`src/rtl/imem_fetch_ctrl.sv`:
```
// Byte-serial instruction fetch sequencer that owns the single instruction-memory port.
// Define IMEM_LOADER_EN to include the boot-loader write path (LOAD state and write pointer).
module imem_fetch_ctrl #(
  parameter int          DEPTH    = 64,
  parameter logic [31:0] RESET_PC = 32'h0,
  localparam int         AW       = $clog2(DEPTH)
) (
  input  logic          clk,
  input  logic          rst_n,
  output logic [AW-1:0] mem_addr,
  input  logic [7:0]    mem_rdata,
  output logic          mem_we,
  output logic [7:0]    mem_wdata,
  input  logic          ld_valid,
  input  logic [7:0]    ld_data,
  output logic          ld_ready,
  input  logic          ld_done,
  input  logic          redirect,
  input  logic [31:0]   redirect_pc,
  output logic          instr_valid,
  input  logic          instr_ready,
  output logic [31:0]   instr,
  output logic [31:0]   instr_pc,
  output logic          misalign_err,
  output logic [1:0]    dbg_state
);

  // Handshakes: a byte/instruction transfers on a rising edge where valid and ready are
  // both high; instr_valid and its payload then hold until that edge or a redirect.
  typedef enum logic [1:0] {
    S_LOAD  = 2'd0,
    S_FETCH = 2'd1,
    S_HOLD  = 2'd2,
    S_ERR   = 2'd3
  } state_t;

`ifdef IMEM_LOADER_EN
  localparam state_t RESET_STATE = S_LOAD;
`else
  localparam state_t RESET_STATE = S_FETCH;
`endif

  state_t        state_q, state_d;
  logic [31:0]   pc_q, pc_d;
  logic [1:0]    k_q, k_d;
  logic [31:0]   instr_q, instr_d;
  logic [31:0]   instr_pc_q, instr_pc_d;
  logic          valid_q, valid_d;
  logic [AW-1:0] fetch_addr;

  // Only the low AW bits of pc+k reach the memory, so fetches wrap modulo DEPTH.
  assign fetch_addr = pc_q[AW-1:0] + AW'(k_q);

`ifdef IMEM_LOADER_EN
  logic [AW-1:0] wptr_q, wptr_d;

  always_ff @(posedge clk or negedge rst_n) begin
    if (!rst_n) wptr_q <= '0;
    else        wptr_q <= wptr_d;
  end
`else
  logic unused_ld;
  assign unused_ld = ^{ld_valid, ld_data, ld_done};
`endif

  always_ff @(posedge clk or negedge rst_n) begin
    if (!rst_n) begin
      state_q    <= RESET_STATE;
      pc_q       <= RESET_PC;
      k_q        <= 2'd0;
      instr_q    <= 32'h0;
      instr_pc_q <= 32'h0;
      valid_q    <= 1'b0;
    end else begin
      state_q    <= state_d;
      pc_q       <= pc_d;
      k_q        <= k_d;
      instr_q    <= instr_d;
      instr_pc_q <= instr_pc_d;
      valid_q    <= valid_d;
    end
  end

  always_comb begin
    state_d    = state_q;
    pc_d       = pc_q;
    k_d        = k_q;
    instr_d    = instr_q;
    instr_pc_d = instr_pc_q;
    valid_d    = valid_q;
    mem_addr   = fetch_addr;
    mem_we     = 1'b0;
    mem_wdata  = 8'h00;
    ld_ready   = 1'b0;
`ifdef IMEM_LOADER_EN
    wptr_d     = wptr_q;
`endif
    case (state_q)
`ifdef IMEM_LOADER_EN
      S_LOAD: begin
        ld_ready = 1'b1;
        mem_addr = wptr_q;
        if (ld_valid) begin
          mem_we    = 1'b1;
          mem_wdata = ld_data;
          wptr_d    = wptr_q + 1'b1;
        end
        if (ld_done) begin
          state_d = S_FETCH;
          pc_d    = RESET_PC;
          k_d     = 2'd0;
        end
      end
`endif
      S_FETCH: begin
        // Big-endian assembly: the k=0 byte ends up in bits 31:24 after four shifts.
        instr_d = {instr_q[23:0], mem_rdata};
        k_d     = k_q + 2'd1;
        if (k_q == 2'd3) begin
          instr_pc_d = pc_q;
          valid_d    = 1'b1;
          state_d    = S_HOLD;
        end
      end
      S_HOLD: begin
        if (instr_ready) begin
          pc_d    = pc_q + 32'd4;
          k_d     = 2'd0;
          valid_d = 1'b0;
          state_d = S_FETCH;
        end
      end
      S_ERR: valid_d = 1'b0;
      default: ;
    endcase

    // Redirect overrides everything above, including a same-cycle handshake's pc+4.
    if (redirect && (state_q == S_FETCH || state_q == S_HOLD)) begin
      valid_d    = 1'b0;
      instr_pc_d = instr_pc_q;
      if (redirect_pc[1:0] == 2'b00) begin
        pc_d    = redirect_pc;
        k_d     = 2'd0;
        state_d = S_FETCH;
      end else begin
        state_d = S_ERR;
      end
    end
  end

  assign instr        = instr_q;
  assign instr_pc     = instr_pc_q;
  assign instr_valid  = valid_q;
  assign misalign_err = (state_q == S_ERR);
  assign dbg_state    = state_q;

endmodule

```
`config.mk`:
```
export PLATFORM = asap7
export DESIGN_NAME = imem_fetch_ctrl
export DESIGN_NICKNAME = d
export VERILOG_FILES = /design/src/rtl/imem_fetch_ctrl.sv
export SDC_FILE = /design/constraint.sdc
export NUM_CORES = 1
export LEC_CHECK = 0
export BUFFER_PORTS_ARGS = -buffer_cell BUFx2_ASAP7_75t_R
export CORE_MARGIN = 1
export CORE_UTILIZATION = 26
export CORNER = TC
export DETAILED_ROUTE_END_ITERATION = 16
export PLACE_DENSITY = 0.57
export RECOVER_POWER = 100
export SYNTH_ARGS = -nofsm -noshare
export SYNTH_HDL_FRONTEND = slang
export SYNTH_SLANG_ARGS = --single-unit
```
`constraint.sdc`:
```
# times in ps, capacitances in fF
create_clock -name clk -period 350 [get_ports clk]
set_clock_uncertainty 10 [all_clocks]
set_input_delay 105 -clock clk [delete_from_list [all_inputs] [get_ports clk]]
set_output_delay 105 -clock clk [all_outputs]
set_load 2 [all_outputs]
```
## Word level (Yosys, flattened, before mapping)

Cells that the tools add are included.

- $add $sub $neg: 3
- Equality and inequality tests: 6
- Mux-type cells: 17
- Bitwise operators: 1
- Reduce and logical (&&, ||, !) cells: 8

Operator list:

| operator | count |
|---|---|
| $mux W32 | 4 |
| $add A32 B3 Y32 const B | 1 |
| $mux W2 | 7 |
| $reduce_and A3 Y1 | 3 |
| $pmux W2 S2 | 2 |
| $add A6 B2 Y6 | 1 |
| $eq A2 B2 Y1 const B | 3 |
| $ne A3 B2 Y1 const B | 2 |
| $reduce_bool A4 Y1 | 1 |
| $mux W1 | 3 |
| $pmux W1 S3 | 1 |
| $reduce_bool A3 Y1 | 1 |
| $add A2 B1 Y2 const B | 1 |
| $eq A2 B1 Y1 const B | 1 |
| $logic_not A2 Y1 | 1 |
| $logic_and A1 B1 Y1 | 1 |
| $logic_or A1 B1 Y1 | 1 |
| $not A1 Y1 | 1 |

- Bits in registers: 101
- Bits of input ports: 54
- Output and inout port bits: 84

## Longest topological paths before layout

Gate-level depths: netlist (run 1).

- Word-level depth: 5
- Gate-level depth with buffers: 7

## Worst setup path after synthesis (run 1)

Ideal clock, no wire load.

- Path type: flip-flop to flip-flop
- From: reg pc_q[6]
- To: reg pc_q[15]
- Arrival time: 308.9 ps
- Required time: 321.2 ps
- Slack: 12.3 ps
- Cell stages (with the launch flop): 7
- Period minus slack after synthesis: 337.7 ps
- Path through: DFFASRHQNx1 > OR5x1 > OR4x2 > BUFx6f > OR4x1 > XOR2x2 > AO21x2

- Cells in the longest elaborated chain, start to end: 5

Ends and longest elaborated chain:

| what | RTL line | source |
|---|---|---|
| from (decl) | 44 | `logic [31:0] pc_q, pc_d;` |
| from (signal assigned) | 76 | `pc_q <= pc_d;` |
| $add A32 B3 Y32 * | 127 | `pc_d = pc_q + 32'd4;` |
| $mux W32 * | 126 | `if (instr_ready) begin` |
| $mux W32 * | 98 | `case (state_q)` |
| $mux W32 | 141 | `if (redirect_pc[1:0] == 2'b00) begin` |
| $mux W32 * | 138 | `if (redirect && (state_q == S_FETCH \|\| state_q == S_HOLD)) begin` |
| via pc_d[15] | 44 |  |

The timed path passes the listed nets; every way through them passes the cells marked *.
A chain may end at the register's enable or synchronous reset.

## Worst setup path after layout (run 1)

- From: reg state_q[0] (netlist: dbg_state[0])
- To: out dbg_state[0]

RTL lines:

| what | RTL line | source |
|---|---|---|
| from (decl) | 43 | `state_t state_q, state_d;` |
| from (signal assigned) | 75 | `state_q <= state_d;` |
| to (decl) | 25 | `output logic [1:0] dbg_state` |

No word-level cell between the ends.

==> results.yml, run 1 <==
detailed_routing:
  dr.pass1.iters: 4
  drt_iter0_markers: 140
  wl_microns: 1710
  wire_per_inst_microns: 1.95
  drc: 0
  drtAntennaViolNets: 0
  vias_per_cell: 6.08
  dr_total_vias: 5310
timing:
  setup_violations: 0
  slew_viol_final: 0
  rsz0062_at_grt: "yes"
  setup_ws_ps: 10.6
  period_needed_ps: 339
  period_share_pct: 97.0
  worst_pin_slew_ps: 160
  hold_viol: 0
  relSlewSlack_pct: 49.9
  fmax_mhz: 2950
  fin_tns_setup_ps: 0
clock_tree:
  cts_buffer_depth: 2
  clk_pin_slew_ps: 30
  clkLatencyLatePin_ps: 68
  htreeDepth: 3
  cts_buffers: 9
  root_buffer: "BUFx4"
  postCtsHoldBufs: 0
  tritoncts: "done"
  cts_sinks: 97
logic_synthesis:
  synthArstFlopShare_pct: 100
  yosys.area.top_type: "DFFASRHQNx1"
  synth_cells: 512
  yosysMostFrequentCell: "DFFASRHQNx1"
  synth_top_area_share_pct: 50.3
  synth_seq_area_share_pct: 50.3
  synth_top_flop_cell: "DFFASRHQNx1"
  yosysWarnings: 1
  synth.area.top_cells: "DFFASRHQNx1 50%, OA21x2 8.4%, OR3x1 5.3%"
  synth_area_per_cell_sq_um: 0.143
  post_synth_instance_area_sq_um: 73.1
  ys_ff_latch: 97
  ys_top_cells_by_count: "97 x DFFASRHQNx1, 74 x INVx1, 60 x OA21x2, 44 x OR3x1, 41 x BUFx2"
  ys_types: 26
setup_path:
  cp.required_ps: 235
  end_kind: "primary output"
  rrSetupSlack_ps: 26
  slowest_stage: "DFFASRHQNx1"
  cpPeakStageDelay_ps: 67
  critPathMaxFanout: 10
  path_cells: "BUFx3, INVx1, BUFx6f, BUFx2"
  startpoint_type: "flop"
  critical_path_class: "flop to primary output"
  cp.arrival_ps: 224
place:
  gp_congestion: 0.574
  dp_slack_ps: 12.3
  hpwl_microns: 1330
  io_buffers: 115
die:
  dieArea_sq_um: 352
  core_area_sq_um: 275
  rows: 61
  die_w_microns: 18.8
  fp.dieH_microns: 18.8
  ioPinCount: 138
  start_util_pct: 26.6
global_routing:
  grt_first_pass_wirelength_microns: 2580
  grt-ovfl-total: 0
  grt_pass1_vias: 4788
  grt_usage_pct: 5.98
  grt_max_degree: 44
power_and_ir_drop:
  leakage_nw: 82.6
  power.total_mw: 0.468
  ir_worst_vdd_mv: 1.53
  p_per_area_nw_per_um2: 5050
min_path:
  holdCritPathClass: "primary input to flop"
final_layout:
  nNetsFinal: 801
  layout-drive-gt1-share_pct: 39.8
  n_antenna_cell: 0
  area_growth_pct: 26.8
flow_run:
  drv_cap: 0
run_status:
  status: "completed"
## worst paths after layout
path / cells past startpoint / start / end
worst min-delay path: 2 / redirect_pc[14] / pc_q[14]
worst min register to register: 2 / instr_pc[19] / instr_pc[19]
worst max-delay path: 4 / dbg_state[0] / dbg_state[0]
worst max register to register: 6 / pc_q[17] / pc_q[30]
max in group asynchronous: 2 / rst_n / instr[14]
min in group asynchronous: 1 / rst_n / instr_pc[4]
## area by class of cell
| class | count | area [sq um] |
|---|---|---|
| Tap cell | 122 | 3.56 |
| Fill cell | 1392 | 182 |
| Tie cell | 109 | 4.77 |
| Clock buffer | 11 | 1.33 |
| Timing Repair Buffer | 159 | 12.7 |
| Multi-Input combinational cell | 297 | 29.8 |
| Clock inverter | 5 | 0.437 |
| Inverter | 74 | 3.24 |
| Sequential cell | 97 | 36.8 |
## flip-flops by register name (all words and copies together), names as in the netlist
register	flops
instr	32
instr_pc	30
pc_q	30
dbg_state	2
k_q	2
instr_valid	1
## repair_timing
item	in CTS	in global routing
setup endpoints to repair	3	2
resized for setup	2	4
setup buffers	2	1
cloned	0	0
hold endpoints to repair	0	0
## routing by layer
metal	up-vias	part of all wire (%)	global-route usage [%]	wire, microns
M7	-	0	0	0
M6	0	0	0	0
M5	0	6.8	3.23	116
M3	261	44	10.7	751
M1	2031	-	-	-
M4	102	6.2	1.53	106
M2	2916	43	14.2	730
## report_power, final
group	internal, mW	total [mW]	switching [mW]
Combinational	0.0242	0.0573	0.0331
Clock	0.0776	0.194	0.117
Sequential	0.213	0.217	0.00355
Total	0.315	0.468	0.153
## cell usage in the layout (no fill, tap or decap)
cell type    synthesis  final
OA21x2              60     60
INVx4                0      2
INVx3                0      2
AO22x1               1      1
OAI21x1              8      8
BUFx3                0     36
BUFx10               0      2
OR2x2                8      8
AND3x1              14     14
AO21x2               5      5
INVx1               74     74
TIEHIx1              1     97
OR5x1                7      7
OR4x1               22     22
BUFx12f              0      1
DFFASRHQNx1         97     97
BUFx6f               1      6
AND2x2              24     24
BUFx4                0      9
AO221x1              1      1
AO21x1              36     36
AOI21x1              2      2
OR4x2                2      2
OA211x2              1      1
NAND2x1             31     31
INVx6                0      1
XOR2x2              19     19
NOR2x1               7      7
OR3x1               44     44
TIELOx1              1     12
AO31x2               2      2
BUFx2               41    116
XNOR2x2              3      3
## critical path: cells and delay by family, from the launching register on
family | cells | cell delay (ps)
buf+inv | 4 | 88
flops | 1 | 67
## kinds of logic after synthesis
| family | count (synthesis) | share of synthesized area (%) |
|---|---|---|
| AOI/OAI and AO/OA | 116 | 16.2 |
| xor gates and xnor gates | 22 | 4.83 |
| and+or+nand+nor | 159 | 19.8 |
| other | 2 | 0.120 |
| buffers and inverters | 116 | 8.72 |
| DFF | 97 | 50.3 |
## through the flow
stage / util (%) / hold slack, ps / instances / instance area [sq um]
after floorplan: - / 63.8 / 619 / 77.7
after CTS: 33.7 / 34.2 / 873 / 92.6
final: 33.7 / 42.6 / 874 / 92.7
after global placement: 33.0 / 62.4 / 855 / 90.6
after global routing: 33.7 / 36.5 / 874 / 92.7
after detailed placement: 33.0 / 62.1 / 855 / 90.6
(Power assumes the default switching activity.)
==> run 2: changes to the inputs <==
CORE_UTILIZATION = 49   (was 26)
PLACE_DENSITY = 0.78   (was 0.57)
==> results.yml, run 2 (synthesized netlist as in run 1, its figures left out) <==
timing:
  hold_viol: 0
  relSlewSlack_pct: 40.3
  period_share_pct: 97.6
  setup_violations: 0
  rsz0062_at_grt: "no"
  fin_worst_hold_slack_ps: 35.7
  worst_pin_slew_ps: 191
  period_needed_ps: 341
  fin_tns_setup_ps: 0
  slew_viol_final: 0
  fmax_mhz: 2930
die:
  core_area_sq_um: 144
  rows: 44
  start_util_pct: 50.6
  ioPinCount: 138
  dieArea_sq_um: 202
  die_w_microns: 14.2
  fp.dieH_microns: 14.2
detailed_routing:
  wire_per_inst_microns: 1.84
  drtAntennaViolNets: 0
  drt_iter0_markers: 142
  dr.pass1.iters: 4
  vias_per_cell: 6.47
  drc: 0
  wl_microns: 1520
  dr_total_vias: 5347
clock_tree:
  clk_pin_slew_ps: 30
  clkLatencyLatePin_ps: 67
  tritoncts: "done"
  htreeDepth: 3
  cts_buffers: 9
  cts_buffer_depth: 2
  root_buffer: "BUFx4"
  cts_sinks: 97
setup_path:
  critPathMaxFanout: 8
  cp.required_ps: 235
  end_kind: "primary output"
  startpoint_type: "flop"
  critical_path_class: "flop to primary output"
  cp.arrival_ps: 226
global_routing:
  grt_usage_pct: 9.33
  grt_first_pass_wirelength_microns: 2370
  grt_pass1_vias: 4930
  grt_max_degree: 54
  grt-ovfl-total: 0
power_and_ir_drop:
  ir_worst_vdd_mv: 1.95
  leakage_nw: 78.3
  p_per_area_nw_per_um2: 5030
final_layout:
  layout-drive-gt1-share_pct: 39.0
  final_cell_mix: "125 x BUFx2, 97 x DFFASRHQNx1, 97 x TIEHIx1, 72 x INVx1, 60 x OA21x2"
  area_growth_pct: 23.3
  final_common_cell: "BUFx2"
  filler_cell_count: 791
  nNetsFinal: 788
  largest_register_ffs: 32
  n_antenna_cell: 0
place:
  hpwl_microns: 1170
  io_buffers: 115
  gp_congestion: 0.569
run_status:
  status: "completed"
min_path:
  holdCritPathClass: "primary input to asynchronous set/reset pin"
flow_run:
  drv_cap: 0
-- run 2: worst paths after layout --
| kind | from | to | slack, ps | cells past startpoint |
|---|---|---|---|---|
| worst max-delay path | dbg_state[0] | misalign_err | 9 | 3 |
| worst min-delay path | rst_n | instr_pc[5] | 36 | 1 |
| worst max register to register | pc_q[7] | pc_q[30] | 14 | 6 |
| worst min register to register | instr_valid | instr_valid | 59 | 2 |
| max in group asynchronous | rst_n | instr[28] | 141 | 2 |
| min in group clk | redirect_pc[2] | pc_q[2] | 43 | 2 |
-- run 2: area by class of cell --
cell class | instances | area, sq um | share of cell area, %
tie cells | 109 | 4.77 | 5.29
clock buffers | 10 | 0.991 | 1.10
repair buffers | 146 | 11.1 | 12.3
well taps | 88 | 2.57 | 2.85
clock inverters | 6 | 0.831 | 0.922
inverters | 74 | 3.27 | 3.62
flip-flops and latches | 97 | 36.8 | 40.8
multi-input cells | 297 | 29.8 | 33.1
-- run 2: critical path, cell delays in order, from the launching register on --
cell and delay, ps:
DFFASRHQNx1 87, BUFx3 39, NOR2x1 12, BUFx2 22
-- run 2: metal layers --
metal,vias up,routed length [microns],GRT usage (%)
M7,-,0,0
M6,0,0,0
M5,0,83,4.10
M4,94,152,2.69
M3,356,729,17.9
M2,2892,553,21.3
M1,2005,-,-
-- run 2: what timing repair did --
| action | 4_1_cts | 5_1_grt |
|---|---|---|
| gates resized for setup | 1 | 1 |
| setup buffers | 1 | 0 |
| endpoints found under the setup margin | 3 | 1 |
| hold buffers | 0 | 0 |
-- run 2: power by group --
group          switching [mW]  internal [mW]
Sequential            0.00467          0.213
Clock                   0.121         0.0608
Combinational          0.0316         0.0225
-- run 2: through the flow --
stage / cells / instance area, sq um / setup slack [ps] / total power [mW] / utilization, %
6_report: 827 / 90.1 / 8.51 / 0.453 / 62.4
5_1_grt: 827 / 90.1 / 0.0335 / 0.468 / 62.4
4_1_cts: 827 / 90.3 / 4.97 / 0.456 / 62.6
3_5_place_dp: 810 / 88.4 / 5.69 / 0.279 / 61.2
3_3_place_gp: 810 / 88.4 / 8.04 / 0.278 / 61.2
2_1_floorplan: 619 / 77.7 / 12.3 / 0.259 / -
==> run 3: changes to the inputs <==
CELL_PAD_IN_SITES_DETAIL_PLACEMENT = 1   (was not set)
CELL_PAD_IN_SITES_GLOBAL_PLACEMENT = 2   (was not set)
CORE_UTILIZATION = 32   (was 49)
PLACE_DENSITY = not set   (was 0.78)
PLACE_DENSITY_LB_ADDON = 0.1   (was not set)
==> results.yml, run 3 (synthesized netlist as in run 1, its figures left out) <==
setup_path:
  cpPeakStageDelay_ps: 68
  critical_path.top_delay_family: "simple AND/OR/NAND/NOR gates"
  end_kind: "flop"
  cp.required_ps: 389
  critical_path_class: "flop to flop"
  startpoint_type: "flop"
  path_cells: "OR5x1, OR4x2, BUFx2, OR4x1, XOR2x2, AO21x2"
  cp.buffers_inverters: 1
  critPathMaxFanout: 11
  slowest_stage: "DFFASRHQNx1"
  cp.arrival_ps: 375
clock_tree:
  tritoncts: "done"
  cts_buffers: 9
  cts_buffer_depth: 2
  postCtsHoldBufs: 0
  clk_pin_slew_ps: 29
  cts_sinks: 97
  root_buffer: "BUFx4"
  htreeDepth: 3
  clkLatencyLatePin_ps: 68
global_routing:
  grt-ovfl-total: 0
  grt_usage_pct: 7.41
  grt_pass1_vias: 5406
  grt_max_degree: 36
  grt_first_pass_wirelength_microns: 2810
timing:
  period_needed_ps: 336
  slew_viol_final: 0
  fmax_mhz: 2980
  relSlewSlack_pct: 49.7
  period_share_pct: 95.9
  setup_violations: 0
  hold_viol: 0
  rsz0062_at_grt: "no"
  worst_pin_slew_ps: 161
power_and_ir_drop:
  leakage_nw: 81.1
  p_per_area_nw_per_um2: 5000
  ir_worst_vdd_mv: 1.50
die:
  rows: 55
  dieArea_sq_um: 293
  start_util_pct: 32.7
  core_area_sq_um: 224
  ioPinCount: 138
  die_w_microns: 17.1
  fp.dieH_microns: 17.1
detailed_routing:
  drt_iter0_markers: 103
  vias_per_cell: 6.31
  dr_total_vias: 5429
  drc: 0
  wire_per_inst_microns: 2.05
  dr.pass1.iters: 4
  drtAntennaViolNets: 0
  wl_microns: 1760
min_path:
  holdCritPathClass: "primary input to flop"
final_layout:
  n_antenna_cell: 0
  utilization_pct: 41.0
  area_growth_pct: 25.6
  final_cell_mix: "125 x BUFx2, 97 x DFFASRHQNx1, 97 x TIEHIx1, 72 x INVx1, 60 x OA21x2"
  nNetsFinal: 800
  instances_no_fill: 861
  stdcell_area_sq_um: 91.8
  largest_register_ffs: 32
  final_common_cell: "BUFx2"
  layout-drive-gt1-share_pct: 39.9
place:
  hpwl_microns: 1350
  io_buffers: 115
  place_area_sq_um: 89.9
  dp_cells: 839
  gp_congestion: 0.529
run_status:
  status: "completed"
flow_run:
  drv_cap: 0
[run 3: area by class of cell]
| class | instances | area, sq um |
|---|---|---|
| fill | 1457 | 132 |
| clock buffer | 10 | 1.12 |
| clock inverter | 6 | 0.496 |
| inverter | 74 | 3.30 |
| timing repair buffer | 158 | 12.3 |
| sequential | 97 | 36.8 |
| multi-input combinational | 297 | 29.8 |
| tie | 109 | 4.77 |
| tap | 110 | 3.21 |
[run 3: stage by stage]
step	power, mW	hold slack, ps	TNS (ps)	setup slack [ps]
6_report	0.459	43.5	0	14.2
5_1_grt	0.477	38.3	0	2.99
4_1_cts	0.465	33.6	0	1.13
3_5_place_dp	0.282	62.4	-6.17	-1.96
3_3_place_gp	0.282	62.2	-3.66	-1.92
2_1_floorplan	0.259	63.8	0	12.3
[run 3: final timing paths]
| path | startpoint | end | slack [ps] | cells past startpoint |
|---|---|---|---|---|
| max | pc_q[6] | pc_q[30] | 14 | 6 |
| min | redirect_pc[5] | pc_q[5] | 44 | 2 |
| max reg2reg | pc_q[6] | pc_q[30] | 14 | 6 |
| min reg2reg | instr[24] | instr[24] | 60 | 2 |
| max in group asynchronous | rst_n | instr_pc[20] | 148 | 2 |
| min in group asynchronous | rst_n | instr[14] | 46 | 1 |
[run 3: timing repair]
action,in CTS,in global routing
setup endpoints to repair,3,2
cloned,0,1
gates resized for setup,6,1
setup buffers,2,3
[run 3: power breakdown]
part / total (mW) / switching, mW / internal [mW]
logic: 0.0573 / 0.0336 / 0.0237
clock network: 0.184 / 0.118 / 0.0667
registers: 0.217 / 0.00373 / 0.213
[run 3: metal layers]
| metal | track usage (%) | routed length (microns) | part of all wire (%) |
|---|---|---|---|
| M5 | 2.72 | 73 | 4.1 |
| M2 | 17.5 | 764 | 43 |
| M6 | 0 | 0 | 0 |
| M7 | 0 | 0 | 0 |
| M4 | 2.15 | 111 | 6.3 |
| M3 | 14.1 | 813 | 46 |
[run 3: worst reg2reg max path, stage by stage (launching register included)]
cell and delay [ps]:
DFFASRHQNx1 68, OR5x1 55, OR4x2 49, BUFx2 35
OR4x1 47, XOR2x2 35, AO21x2 20
